==> src/rtl/sweeper_pkg.sv <==
// Shared types and helpers for the exhaustive stimulus sweeper and its MISR.
package sweeper_pkg;

    localparam int unsigned MISR_MAX_W = 32;
    localparam int unsigned STIM_MAX_W = 16;

    typedef enum logic [1:0] {
        IDLE = 2'd0,
        RUN  = 2'd1,
        DONE = 2'd2
    } state_e;

    // Binary to reflected Gray code.
    function automatic logic [STIM_MAX_W-1:0] gray(input logic [STIM_MAX_W-1:0] b);
        return b ^ (b >> 1);
    endfunction

    // One MISR shift of a w-bit register held in the low bits of a 32-bit word.
    function automatic logic [MISR_MAX_W-1:0] misr_step(
        input logic [MISR_MAX_W-1:0] sig,
        input logic [MISR_MAX_W-1:0] poly,
        input logic [MISR_MAX_W-1:0] din,
        input int unsigned           w
    );
        logic [MISR_MAX_W-1:0] mask;
        logic [MISR_MAX_W-1:0] nxt;
        logic                  msb;
        mask = (w >= MISR_MAX_W) ? '1 : ((32'd1 << w) - 32'd1);
        msb  = sig[5'(w - 32'd1)];
        nxt  = (sig << 1) ^ (msb ? poly : 32'd0) ^ din;
        return nxt & mask;
    endfunction

endpackage

==> src/rtl/misr_reg.sv <==
// Signature register: folds an M-bit response into a SIG_W-bit MISR.
module misr_reg
    import sweeper_pkg::*;
#(
    parameter int unsigned     SIG_W = 16,
    parameter logic [SIG_W-1:0] POLY = 16'h1021,
    parameter int unsigned     M     = 3
) (
    input  logic             clk,
    input  logic             rst_n,
    input  logic             clr,
    input  logic             en,
    input  logic [M-1:0]     din,
    output logic [SIG_W-1:0] q
);

    logic [SIG_W-1:0] sig_q;
    logic [SIG_W-1:0] sig_d;

    always_comb begin
        sig_d = sig_q;
        if (clr) begin
            sig_d = '0;
        end else if (en) begin
            sig_d = SIG_W'(misr_step(32'(sig_q), 32'(POLY), 32'(din), SIG_W));
        end
    end

    always_ff @(posedge clk) begin
        if (!rst_n) begin
            sig_q <= '0;
        end else begin
            sig_q <= sig_d;
        end
    end

    assign q = sig_q;

endmodule

==> src/rtl/exhaustive_sweeper.sv <==
// Walks all 2^N stimulus vectors (binary or Gray order), holding each STEP
// cycles, and compresses the block-under-test response into a MISR signature.
module exhaustive_sweeper
    import sweeper_pkg::*;
#(
    parameter int unsigned      N     = 5,
    parameter int unsigned      M     = 3,
    parameter int unsigned      STEP  = 1,
    parameter int unsigned      SIG_W = 16,
    parameter logic [SIG_W-1:0] POLY  = 16'h1021
) (
    input  logic             clk,
    input  logic             rst_n,
    input  logic             start,
    input  logic             abort,
    input  logic             mode,
    input  logic [M-1:0]     resp,
    output logic [N-1:0]     stim,
    output logic             busy,
    output logic             done,
    output logic [SIG_W-1:0] signature,
    output logic [N:0]       vec_count
);

    localparam int unsigned    HOLD_W    = (STEP > 1) ? $clog2(STEP) : 1;
    localparam logic [HOLD_W-1:0] LAST_HOLD = HOLD_W'(STEP - 1);
    localparam logic [N-1:0]   LAST_IDX  = '1;

    generate
        if (STEP < 1 || M < 1 || M > SIG_W || N < 1 || N > STIM_MAX_W ||
            SIG_W > MISR_MAX_W) begin : gen_param_check
            $error("exhaustive_sweeper: illegal parameter combination");
        end
    endgenerate

    state_e              state_q, state_d;
    logic [N-1:0]        index_q, index_d;
    logic [HOLD_W-1:0]   hold_q, hold_d;
    logic                mode_q, mode_d;
    logic [N-1:0]        stim_q, stim_d;
    logic                busy_q, busy_d;
    logic                done_q, done_d;
    logic [N:0]          vec_count_q, vec_count_d;
    logic                misr_clr;
    logic                misr_en;

    function automatic logic [N-1:0] vector_of(input logic [N-1:0] k, input logic g);
        return g ? N'(gray(STIM_MAX_W'(k))) : k;
    endfunction

    // Next-state, counters and handshake outputs.
    always_comb begin
        state_d     = state_q;
        index_d     = index_q;
        hold_d      = hold_q;
        mode_d      = mode_q;
        stim_d      = stim_q;
        busy_d      = busy_q;
        done_d      = done_q;
        vec_count_d = vec_count_q;
        misr_clr    = 1'b0;
        misr_en     = 1'b0;

        unique case (state_q)
            IDLE, DONE: begin
                if (start) begin
                    state_d     = RUN;
                    busy_d      = 1'b1;
                    done_d      = 1'b0;
                    index_d     = '0;
                    hold_d      = '0;
                    mode_d      = mode;
                    stim_d      = vector_of('0, mode);
                    vec_count_d = '0;
                    misr_clr    = 1'b1;
                end
            end
            RUN: begin
                if (abort) begin
                    // Partial signature and count are kept for debug.
                    state_d = IDLE;
                    busy_d  = 1'b0;
                    done_d  = 1'b0;
                    stim_d  = '0;
                end else if (hold_q == LAST_HOLD) begin
                    misr_en     = 1'b1;
                    vec_count_d = vec_count_q + (N+1)'(1);
                    if (index_q != LAST_IDX) begin
                        index_d = index_q + N'(1);
                        hold_d  = '0;
                        stim_d  = vector_of(index_q + N'(1), mode_q);
                    end else begin
                        state_d = DONE;
                        busy_d  = 1'b0;
                        done_d  = 1'b1;
                    end
                end else begin
                    hold_d = hold_q + HOLD_W'(1);
                end
            end
            default: begin
                state_d = IDLE;
            end
        endcase
    end

    always_ff @(posedge clk) begin
        if (!rst_n) begin
            state_q     <= IDLE;
            index_q     <= '0;
            hold_q      <= '0;
            mode_q      <= 1'b0;
            stim_q      <= '0;
            busy_q      <= 1'b0;
            done_q      <= 1'b0;
            vec_count_q <= '0;
        end else begin
            state_q     <= state_d;
            index_q     <= index_d;
            hold_q      <= hold_d;
            mode_q      <= mode_d;
            stim_q      <= stim_d;
            busy_q      <= busy_d;
            done_q      <= done_d;
            vec_count_q <= vec_count_d;
        end
    end

    misr_reg #(
        .SIG_W (SIG_W),
        .POLY  (POLY),
        .M     (M)
    ) u_misr (
        .clk   (clk),
        .rst_n (rst_n),
        .clr   (misr_clr),
        .en    (misr_en),
        .din   (resp),
        .q     (signature)
    );

    assign stim      = stim_q;
    assign busy      = busy_q;
    assign done      = done_q;
    assign vec_count = vec_count_q;

endmodule

==> config.mk <==
export PLATFORM = asap7
export DESIGN_NAME = exhaustive_sweeper
export DESIGN_NICKNAME = d
export VERILOG_FILES = /design/src/rtl/sweeper_pkg.sv /design/src/rtl/misr_reg.sv /design/src/rtl/exhaustive_sweeper.sv
export SDC_FILE = /design/constraint.sdc
export NUM_CORES = 1
export LEC_CHECK = 0
export BUFFER_PORTS_ARGS = -buffer_cell BUFx2_ASAP7_75t_R
export CAP_MARGIN = 10
export CORE_ASPECT_RATIO = 0.5
export CORE_MARGIN = 3
export CORE_UTILIZATION = 59
export CORNER = BC
export CTS_BUF_LIST = BUFx16f_ASAP7_75t_R
export DETAILED_ROUTE_END_ITERATION = 7
export PLACE_DENSITY = 0.86
export SYNTH_ARGS = -nofsm -noshare
export SYNTH_HDL_FRONTEND = slang
export SYNTH_SLANG_ARGS = --single-unit
export TNS_END_PERCENT = 30
==> constraint.sdc <==
# times in ps, capacitances in fF
create_clock -name clk -period 340 [get_ports clk]
set_clock_uncertainty 15 [all_clocks]
set_input_delay 34 -clock clk [delete_from_list [all_inputs] [get_ports clk]]
set_output_delay 34 -clock clk [all_outputs]
set_load 2 [all_outputs]
==> run metrics, run 1 <==
final setup TNS 0 ps; Synth area leaders DFFHQNx1 40%, OA211x2 9.4%, NAND2x1 7.7%, INVx1 5.8%, NOR2x1 3.5%; CTS tree done; Slowest cell on crit path DFFHQNx1; final setup fails 0; Mapped Avg Cell Area 0.1262 um2; Setup Buffers After CTS 0; Syn-to-layout area delta 14.97%; Pwr Density 13,500 mW/mm2; Skew-Pair Late Insertion Delay 32 ps; Max FO, Critical Path 32; vias in the first global route 1,789; Critical path destination u_misr.q[12]; Yosys warnings 1; RSZ-0062 raised after global routing no; Critical Path Sink Type flip-flop; Hold-fix buffers, CTS 0; GRT Overall Usage 3.984%; top-count cell post-synth DFFHQNx1; clock root buffer BUFx16f; Max stage delay on crit path 49 ps; final hold violation count 0; Num CTS Buffers 5; largest net degree at the start of global routing 33; post-synth top area share 39.57%; crit path DAT 237 ps; DRC viols 0; R2R Setup Slk 115 ps; R2R cell count 5; gpl congestion 0.5255; Max Freq 4.449 GHz; Slew @ Worst Pin 70.19 ps; fraction of registers with async set/reset 0%; DR vias/cell 6.946; max-slew violation count 0; Worst Setup SP state_q[0]; first-pass GRT wire length 863 um; cell taking the most area after synthesis DFFHQNx1; Placement Setup Slack 116.9 ps; Detail Route Antenna Nets 0; Gate Count Post-Synth 216; post-layout min period 224.8 ps; Rows 16; proportion of synthesized chip area in sequential cells 39.57%; static leakage 0.02119 uW; r2r endpoint u_misr.q[12]; DP HPWL 418.4 um; Resized Gates After CTS 0; Initial Utilization 66.03%; top cells by count, synth 37 x DFFHQNx1, 36 x INVx1, 24 x NAND2x1; drt pass-1 iters 4; slew margin rel. 78.07%; core area 41.29 um2; grt total ovfl 0; Post-Syn Area 27.27 um2; share of cells above drive strength 1 40.08%; Worst setup SP type flip-flop; maximum clock insertion buffer count 2; number of buffers added on ports 36; outcome finished, final reports clean; Cell Chain, Critical Path INVx1 > AND3x1 > BUFx3 > NAND2x1 > OA211x2; clock sink total 37; Reg clk slew, reported paths 9 ps; DR WL/cell 2.014 um; max cap viols 0; fin crit share 66.11%; io pins 37; Synth Flop Type DFFHQNx1; number of H-tree levels 2; Reg-to-Reg Start state_q[0]; via count 1,938; DR iter-0 viols 26; Yosys reg bits 37; Fin Hold WS 17.58 ps; Die H 10.81 um; setup slack after layout 115.2 ps; Distinct cells, synth 29; diode count 0; Hold/Removal Path Class in -> reg; Worst Path Required 352 ps; VDD IR max 5.067 mV; WL final 562 um; Setup CP Type reg -> reg; Chip Width 15.61 um; die area 168.7 um2; Synth Net Count 224; Final nets 255
[layer usage]
| metal | vias to the layer above | part of all wire (%) | global-route usage (%) | routed length, um |
|---|---|---|---|---|
| M1 | 779 | - | - | - |
| M2 | 1033 | 37 | 7.904 | 208 |
| M3 | 93 | 50 | 8.128 | 280 |
| M4 | 33 | 8.7 | 2.027 | 49 |
| M5 | 0 | 4.1 | 1.232 | 23 |
| M6 | 0 | 0 | 0 | 0 |
| M7 | - | 0 | 0 | 0 |
[power breakdown]
group | leakage, uW | switching, uW | total [uW] | internal [uW]
sequential | 0.00608 | 5.03 | 177 | 172
clock | 0.00171 | 70.9 | 207 | 136
combinational | 0.0134 | 22.0 | 39.7 | 17.6
[worst min path at each step]
stage,slack [ps],cells after the start,to,startpoint
finish,18,3,done,abort
global route,18,3,done,abort
CTS,16,3,done,abort
detailed placement,24,1,vec_count[3],vec_count[3]
global placement,23,1,vec_count[3],vec_count[3]
floorplan,22,1,vec_count[3],vec_count[3]
[sequential cells by signal, indices dropped and copies added (netlist names)]
| signal | flops |
|---|---|
| index_q | 5 |
| stim | 5 |
| done | 1 |
| vec_count | 6 |
| state_q | 2 |
| mode_q | 1 |
| busy | 1 |
| u_misr.q | 16 |
[layout make-up]
cell class | count | area [um2]
Multi-Input combinational cell | 130 | 13.60
Sequential cell | 37 | 10.79
Fill cell | 202 | 9.944
Timing Repair Buffer | 37 | 2.712
Clock buffer | 5 | 1.604
Inverter | 36 | 1.575
Tap cell | 32 | 0.9331
Clock inverter | 2 | 0.1312
[cells by family (layout without fill, tap and decap cells)]
kind of cell,after synthesis,after routing,synth area share (%)
compound gates,54,54,23.10
xor+xnor,5,5,2.941
fa+ha+maj,1,1,0.4813
buf+inv,49,80,10.53
flops,37,37,39.57
simple gates,70,70,23.37
[cell usage in the layout, fill, tap and decap left out]
master	Yosys	layout
AND2x2	7	7
AND3x1	8	8
AND4x1	2	2
AND4x2	1	1
AO21x1	8	8
AO31x2	2	2
AO32x1	1	1
AO32x2	2	2
AOI21x1	5	5
BUFx16f	0	5
BUFx2	7	36
BUFx3	0	1
DFFHQNx1	37	37
INVx1	36	36
INVx2	0	1
INVx3	0	1
MAJx2	1	1
NAND2x1	24	24
NOR2x1	11	11
NOR3x1	1	1
OA211x2	22	22
OA21x2	9	9
OA31x2	1	1
OAI21x1	4	4
OR2x2	4	4
OR3x1	6	6
OR4x1	4	4
OR4x2	1	1
OR5x1	1	1
XNOR2x2	2	2
XOR2x2	3	3
[metrics by stage]
stage | utilization (%) | std cells | cell area (um2) | total power [uW]
2_1_floorplan | - | 216 | 27.26 | 212.2
6_report | 75.92 | 279 | 31.35 | 423.2
4_1_cts | 75.92 | 279 | 31.35 | 424.4
3_5_place_dp | 71.72 | 272 | 29.61 | 220.0
5_1_grt | 75.92 | 279 | 31.35 | 429.9
3_3_place_gp | 71.72 | 272 | 29.61 | 219.5
[worst max-delay path: cells and delay by family, from the launching register on]
kind,cells,cell delay [ps]
AOI/OAI and AO/OA,1,28
DFF,1,49
and+or+nand+nor,2,49
buffers and inverters,2,71
(Power assumes the default switching activity.)
==> inputs of run 2 (changes only) <==
Settings changed: CORE_UTILIZATION 59 to 51, PLACE_DENSITY 0.86 to 0.8.
Clock period 340 ps to 185 ps, I/O delays scaled along.
==> run 2 against run 1 <==
  * Flip-flop and latch count stayed put
  * Wire length is 2.1% lower
  * Sequential share of layout area is 1.6 points lower
  * Global-route usage is 0.29 points lower
  * Utilization is 10 points lower
  * Register-to-register slack worse by 110 ps
  * Clock power is 84% higher
  * Critical path type unchanged
  * Highest routed layer unchanged
==> run metrics, run 2 (synthesis results as in run 1) <==
outcome finished, final reports clean; Final nets 270 (+5.9%); Num CTS Buffers 5 (unchanged); Max stage delay on crit path 41 ps (-8 ps); Max FO, Critical Path 4 (-88%); CP delay by family, top simple AND/OR/NAND/NOR gates; multi-input logic area 13.60 um2 (unchanged); most common cell after layout, fill and taps aside BUFx2; Slew @ Worst Pin 51.75 ps (-18.43 ps); number of buffers added on ports 36 (unchanged); Pwr Density 23,840 mW/mm2 (+77%); max cap viols 0 (unchanged); CTS tree done; RSZ-0062 raised after global routing no; Syn-to-layout area delta 20.75%; Cell Chain, Critical Path OR5x1 > OR4x2 > NAND2x1 > AO32x2; static leakage 0.02316 uW (+9.3%); clock sink total 37 (unchanged); R2R Setup Slk 9 ps (-107 ps); fillcell total 266 (+32%); worst path bufs/invs 0 (-2); DR iter-0 viols 37 (+42%); Worst setup SP type flip-flop; Setup CP Type reg -> reg; number of flip-flops in the largest register 16 (unchanged); Finished Cell Area 32.92 um2 (+5.0%); WL final 550 um (-2.1%); Post-DP Area 31.00 um2 (+4.7%); Worst Path Required 192 ps (-160 ps); maximum clock insertion buffer count 2 (unchanged); GRT Overall Usage 3.689% (-0.29 points); most frequent cells in the layout 38 x BUFx2, 37 x DFFHQNx1, 35 x INVx1; grt total ovfl 0 (unchanged); crit path DAT 184 ps (-53 ps); gpl congestion 0.5167 (-1.7%); Min-Delay Endpoint done; sw power 181.3 uW (+85%); r2r endpoint stim[3]; share of total power in the clock network 48.6% (-0.3 points); die area 182.5 um2 (+8.2%); Critical Path Sink Type flip-flop; clock root buffer BUFx16f; number of H-tree levels 2 (unchanged); M3 routed WL 282 um (+0.71%); Skew-Pair Late Insertion Delay 31 ps (about the same); Seq. cell area 10.79 um2 (unchanged); Reg power frac 40.9% (-0.8 points); core area 50.13 um2 (+21%); fin crit share 95.32% (+29 points); Initial Utilization 54.39% (-12 points); Reg clk slew, reported paths 8 ps (about the same); DRC viols 0 (unchanged); final setup TNS 0 ps (unchanged); switching share of power 23.10% (-0.047 points); io pins 37 (unchanged); Hold/Removal Path Class in -> reg; Max Freq 5.671 GHz (+27%); first-pass GRT wire length 863 um (unchanged); diode count 0 (unchanged); final setup fails 0 (unchanged); Detail Route Antenna Nets 0 (unchanged); routed wl M4 39 um (-20%); DR WL/cell 1.839 um (-8.7%); HP Start abort; post-layout min period 176.3 ps (-48.45 ps); Chip Width 16.34 um (+4.7%); max-slew violation count 0 (unchanged); top layer in use M5; slew margin rel. 83.83% (+5.8 points); Reg-to-Reg Start index_q[3]; DR vias/cell 6.418 (-7.6%); WL M2 193 um (-7.2%); share of cells above drive strength 1 44.11% (+4.0 points); vias in the first global route 1,884 (+5.3%); R2R cell count 4 (-1); Gate power share 10.5% (+1.1 points); largest net degree at the start of global routing 33 (unchanged); Slowest cell on crit path OR5x1; via count 1,919 (-0.98%); VDD IR max 10.25 mV (+100%); Int Pwr 603.5 uW (+86%); drt pass-1 iters 4 (unchanged); final hold violation count 0 (unchanged); Rows 18 (+2); fin util 65.68% (-10 points); worst hold stages 3 (unchanged); Die H 11.17 um (+3.4%); DP HPWL 430.5 um (+2.9%)
==> run 2: power groups by stage <==
stage	registers (uW)	logic, uW	clock network [uW]
after global routing	321	86.8	392
final	321	82.7	381
after detailed placement	328	82.1	0
after global placement	328	81.7	0
after CTS	321	83.3	382
after floorplan	328	62.6	0
==> run 2: timing repair <==
action                                 CTS  global route
setup buffers                            0             0
endpoints found under the hold margin    2             0
hold buffers                             2             0
resized for setup                        0             0
==> run 2: per-layer routing <==
layer  track usage [%]  up-vias
M1                   -      810
M2               7.107      996
M3               7.604       81
M4               1.350       32
M5               1.849        0
M6                   0        0
M7                   0        -
==> run 2: tightest hold or removal path, stage by stage <==
cell     delay [ps]
BUFx2            13
OR4x2            18
AOI21x1           8
==> run 2: how the worst max path moves through the flow <==
| stage | start | end | slack, ps | cells past startpoint |
|---|---|---|---|---|
| CTS | index_q[3] | stim[3] | 8 | 4 |
| global placement | index_q[3] | stim[3] | 6 | 4 |
| finish | index_q[3] | stim[3] | 9 | 4 |
| floorplan | index_q[3] | stim[3] | -7 | 5 |
| global route | index_q[3] | stim[3] | 5 | 4 |
| detailed placement | index_q[3] | stim[3] | 4 | 4 |
==> run 2: through the flow <==
step	hold WS [ps]	total power [uW]	std cells	setup WS, ps
2_1_floorplan	13.16	390.2	216	-6.562
6_report	1.124	784.8	299	8.667
5_1_grt	2.445	800.2	299	5.332
4_1_cts	0.2318	786.4	299	7.897
3_5_place_dp	21.94	410.0	289	4.489
3_3_place_gp	21.78	409.5	289	6.258
==> run 2: layout make-up <==
type	instances	share of cell area [%]
multi-input cells	130	41.32
flip-flops and latches	37	32.77
repair buffers	52	12.49
clock buffers	5	4.872
inverters	36	4.827
well taps	36	3.189
clock inverters	3	0.5314
==> inputs of run 3 (changes only) <==
Settings changed: CORE_UTILIZATION 51 to 56, PLACE_DENSITY 0.8 to 0.83.
Clock period 185 ps to 190 ps, I/O delays scaled along.
==> run 3 against run 2 <==
  * Count of clock-buffer cells in the layout stayed put
  * Sequential power is 2% lower
  * Register-to-register slack hardly changed
  * Non-clock buffer count is 3 lower
  * Cell area is 1.2% lower
  * Critical path type unchanged
  * Flip-flop and latch count stayed put
  * First-iteration DRC count is 5.4% lower
  * Wire length is 2.5% higher
==> run metrics, run 3 (synthesis results as in run 1) <==
Num CTS Buffers 5 (unchanged); via count 2,012 (+4.8%); Final nets 267 (-1.1%); crit path DAT 192 ps (+8 ps); DRC viols 0 (unchanged); multi-input logic area 13.60 um2 (unchanged); first-pass GRT wire length 891 um (+3.2%); io pins 37 (unchanged); maximum clock insertion buffer count 2 (unchanged); DR vias/cell 6.867 (+7.0%); DP HPWL 437.5 um (+1.6%); CTS tree done; final setup fails 0 (unchanged); diode count 0 (unchanged); Slew @ Worst Pin 53.16 ps (+1.407 ps); Hold/Removal Path Class in -> reg; Max stage delay on crit path 51 ps (+10 ps); Max FO, Critical Path 32 (+28); final hold violation count 0 (unchanged); Reg clk slew, reported paths 8 ps (about the same); WL final 564 um (+2.5%); core area 45.11 um2 (-10%); largest net degree at the start of global routing 33 (unchanged); max-slew violation count 0 (unchanged); Max Freq 5.535 GHz (-2.4%); most frequent cells in the layout 36 x DFFHQNx1, 36 x BUFx2, 35 x INVx1; number of buffers added on ports 36 (unchanged); Slowest cell on crit path DFFHQNx1; number of flip-flops in the largest register 16 (unchanged); Syn-to-layout area delta 19.36%; post-layout min period 180.7 ps (+4.328 ps); Pwr Total 759.9 uW (-3.2%); Worst setup SP type flip-flop; Pwr Density 23,350 mW/mm2 (-2.1%); GRT Overall Usage 3.952% (+0.26 points); Chip Width 15.87 um (-2.9%); vias in the first global route 1,835 (-2.6%); outcome finished, final reports clean; fillcell total 225 (-15%); Rows 17 (-1); Inst Count DP 284 (-1.7%); number of H-tree levels 2 (unchanged); Die H 10.93 um (-2.1%); RSZ-0062 raised after global routing no; Initial Utilization 60.44% (+6.0 points); drt pass-1 iters 3 (-1); clock sink total 37 (unchanged); DR WL/cell 1.925 um (+4.6%); Non-Filler Instances 293 (-2.0%); grt total ovfl 0 (unchanged); slew margin rel. 83.39% (-0.44 points); Skew-Pair Late Insertion Delay 31 ps (about the same); Detail Route Antenna Nets 0 (unchanged); max cap viols 0 (unchanged); share of cells above drive strength 1 43.63% (-0.48 points); die area 173.5 um2 (-4.9%); clock root buffer BUFx16f; DR iter-0 viols 35 (-5.4%); gpl congestion 0.5091 (-1.5%); Worst Path Required 201 ps (+9 ps); Critical Path Sink Type flip-flop; Seq. cell area 10.80 um2 (+0.14%); Setup CP Type reg -> reg; VDD IR max 10.24 mV (-0.12%); Cell Chain, Critical Path AND3x1 > BUFx6f > NAND2x1 > OA211x2; static leakage 0.02291 uW (-1.1%); fin crit share 95.08% (-0.23 points)
-- run 3: layout make-up --
cell class                      instances  area share (%)
Sequential cell                        37           33.20
Tap cell                               34           3.047
Multi-Input combinational cell        130           41.80
Clock buffer                            5           4.928
Inverter                               36           4.884
Clock inverter                          2          0.4032
Timing Repair Buffer                   49           11.74
-- run 3: power breakdown --
group          internal [uW]  switching [uW]  total, uW
clock                    243             124        367
combinational           35.4            44.4       79.8
sequential               307            5.62        313
-- run 3: metrics by stage --
stage / area [um2] / setup slack [ps] / hold WS, ps / TNS [ps] / utilization, %
3_5_place_dp: 30.62 / -5.079 / 25.14 / -9.691 / 67.87
6_report: 32.54 / 9.339 / 1.801 / 0 / 72.14
2_1_floorplan: 27.28 / -1.562 / 13.66 / -3.124 / -
4_1_cts: 32.37 / 0.1735 / 0.9465 / 0 / 71.75
3_3_place_gp: 30.62 / -0.3107 / 23.27 / -0.6057 / 67.87
5_1_grt: 32.54 / 8.656 / 2.031 / 0 / 72.14
-- run 3: worst paths after layout --
kind / start / endpoint / slack, ps / cells past startpoint
worst min register to register: vec_count[3] / vec_count[3] / 25 / 1
worst max register to register: state_q[1] / u_misr.q[8] / 9 / 4
worst min-delay path: abort / done / 2 / 3
worst max-delay path: state_q[1] / u_misr.q[8] / 9 / 4
-- run 3: layer usage --
metal | vias up | wire (um) | track usage [%]
M4 | 28 | 51 | 1.571
M6 | 0 | 0 | 0
M3 | 116 | 278 | 7.539
M7 | - | 0 | 0
M1 | 803 | - | -
M2 | 1065 | 194 | 7.976
M5 | 0 | 39 | 2.220
-- run 3: critical path, delay by kind of cell (launching register included) --
family / cells / cell delay (ps)
buf+inv: 1 / 27
compound gates: 1 / 26
flops: 1 / 51
simple gates: 2 / 45
-- run 3: timing repair --
item                                   4_1_cts  5_1_grt
gates resized for setup                      1        0
hold buffers                                 0        0
setup buffers                                0        2
pin swaps                                    0        1
endpoints found under the hold margin        0        0
setup endpoints to repair                    2        2
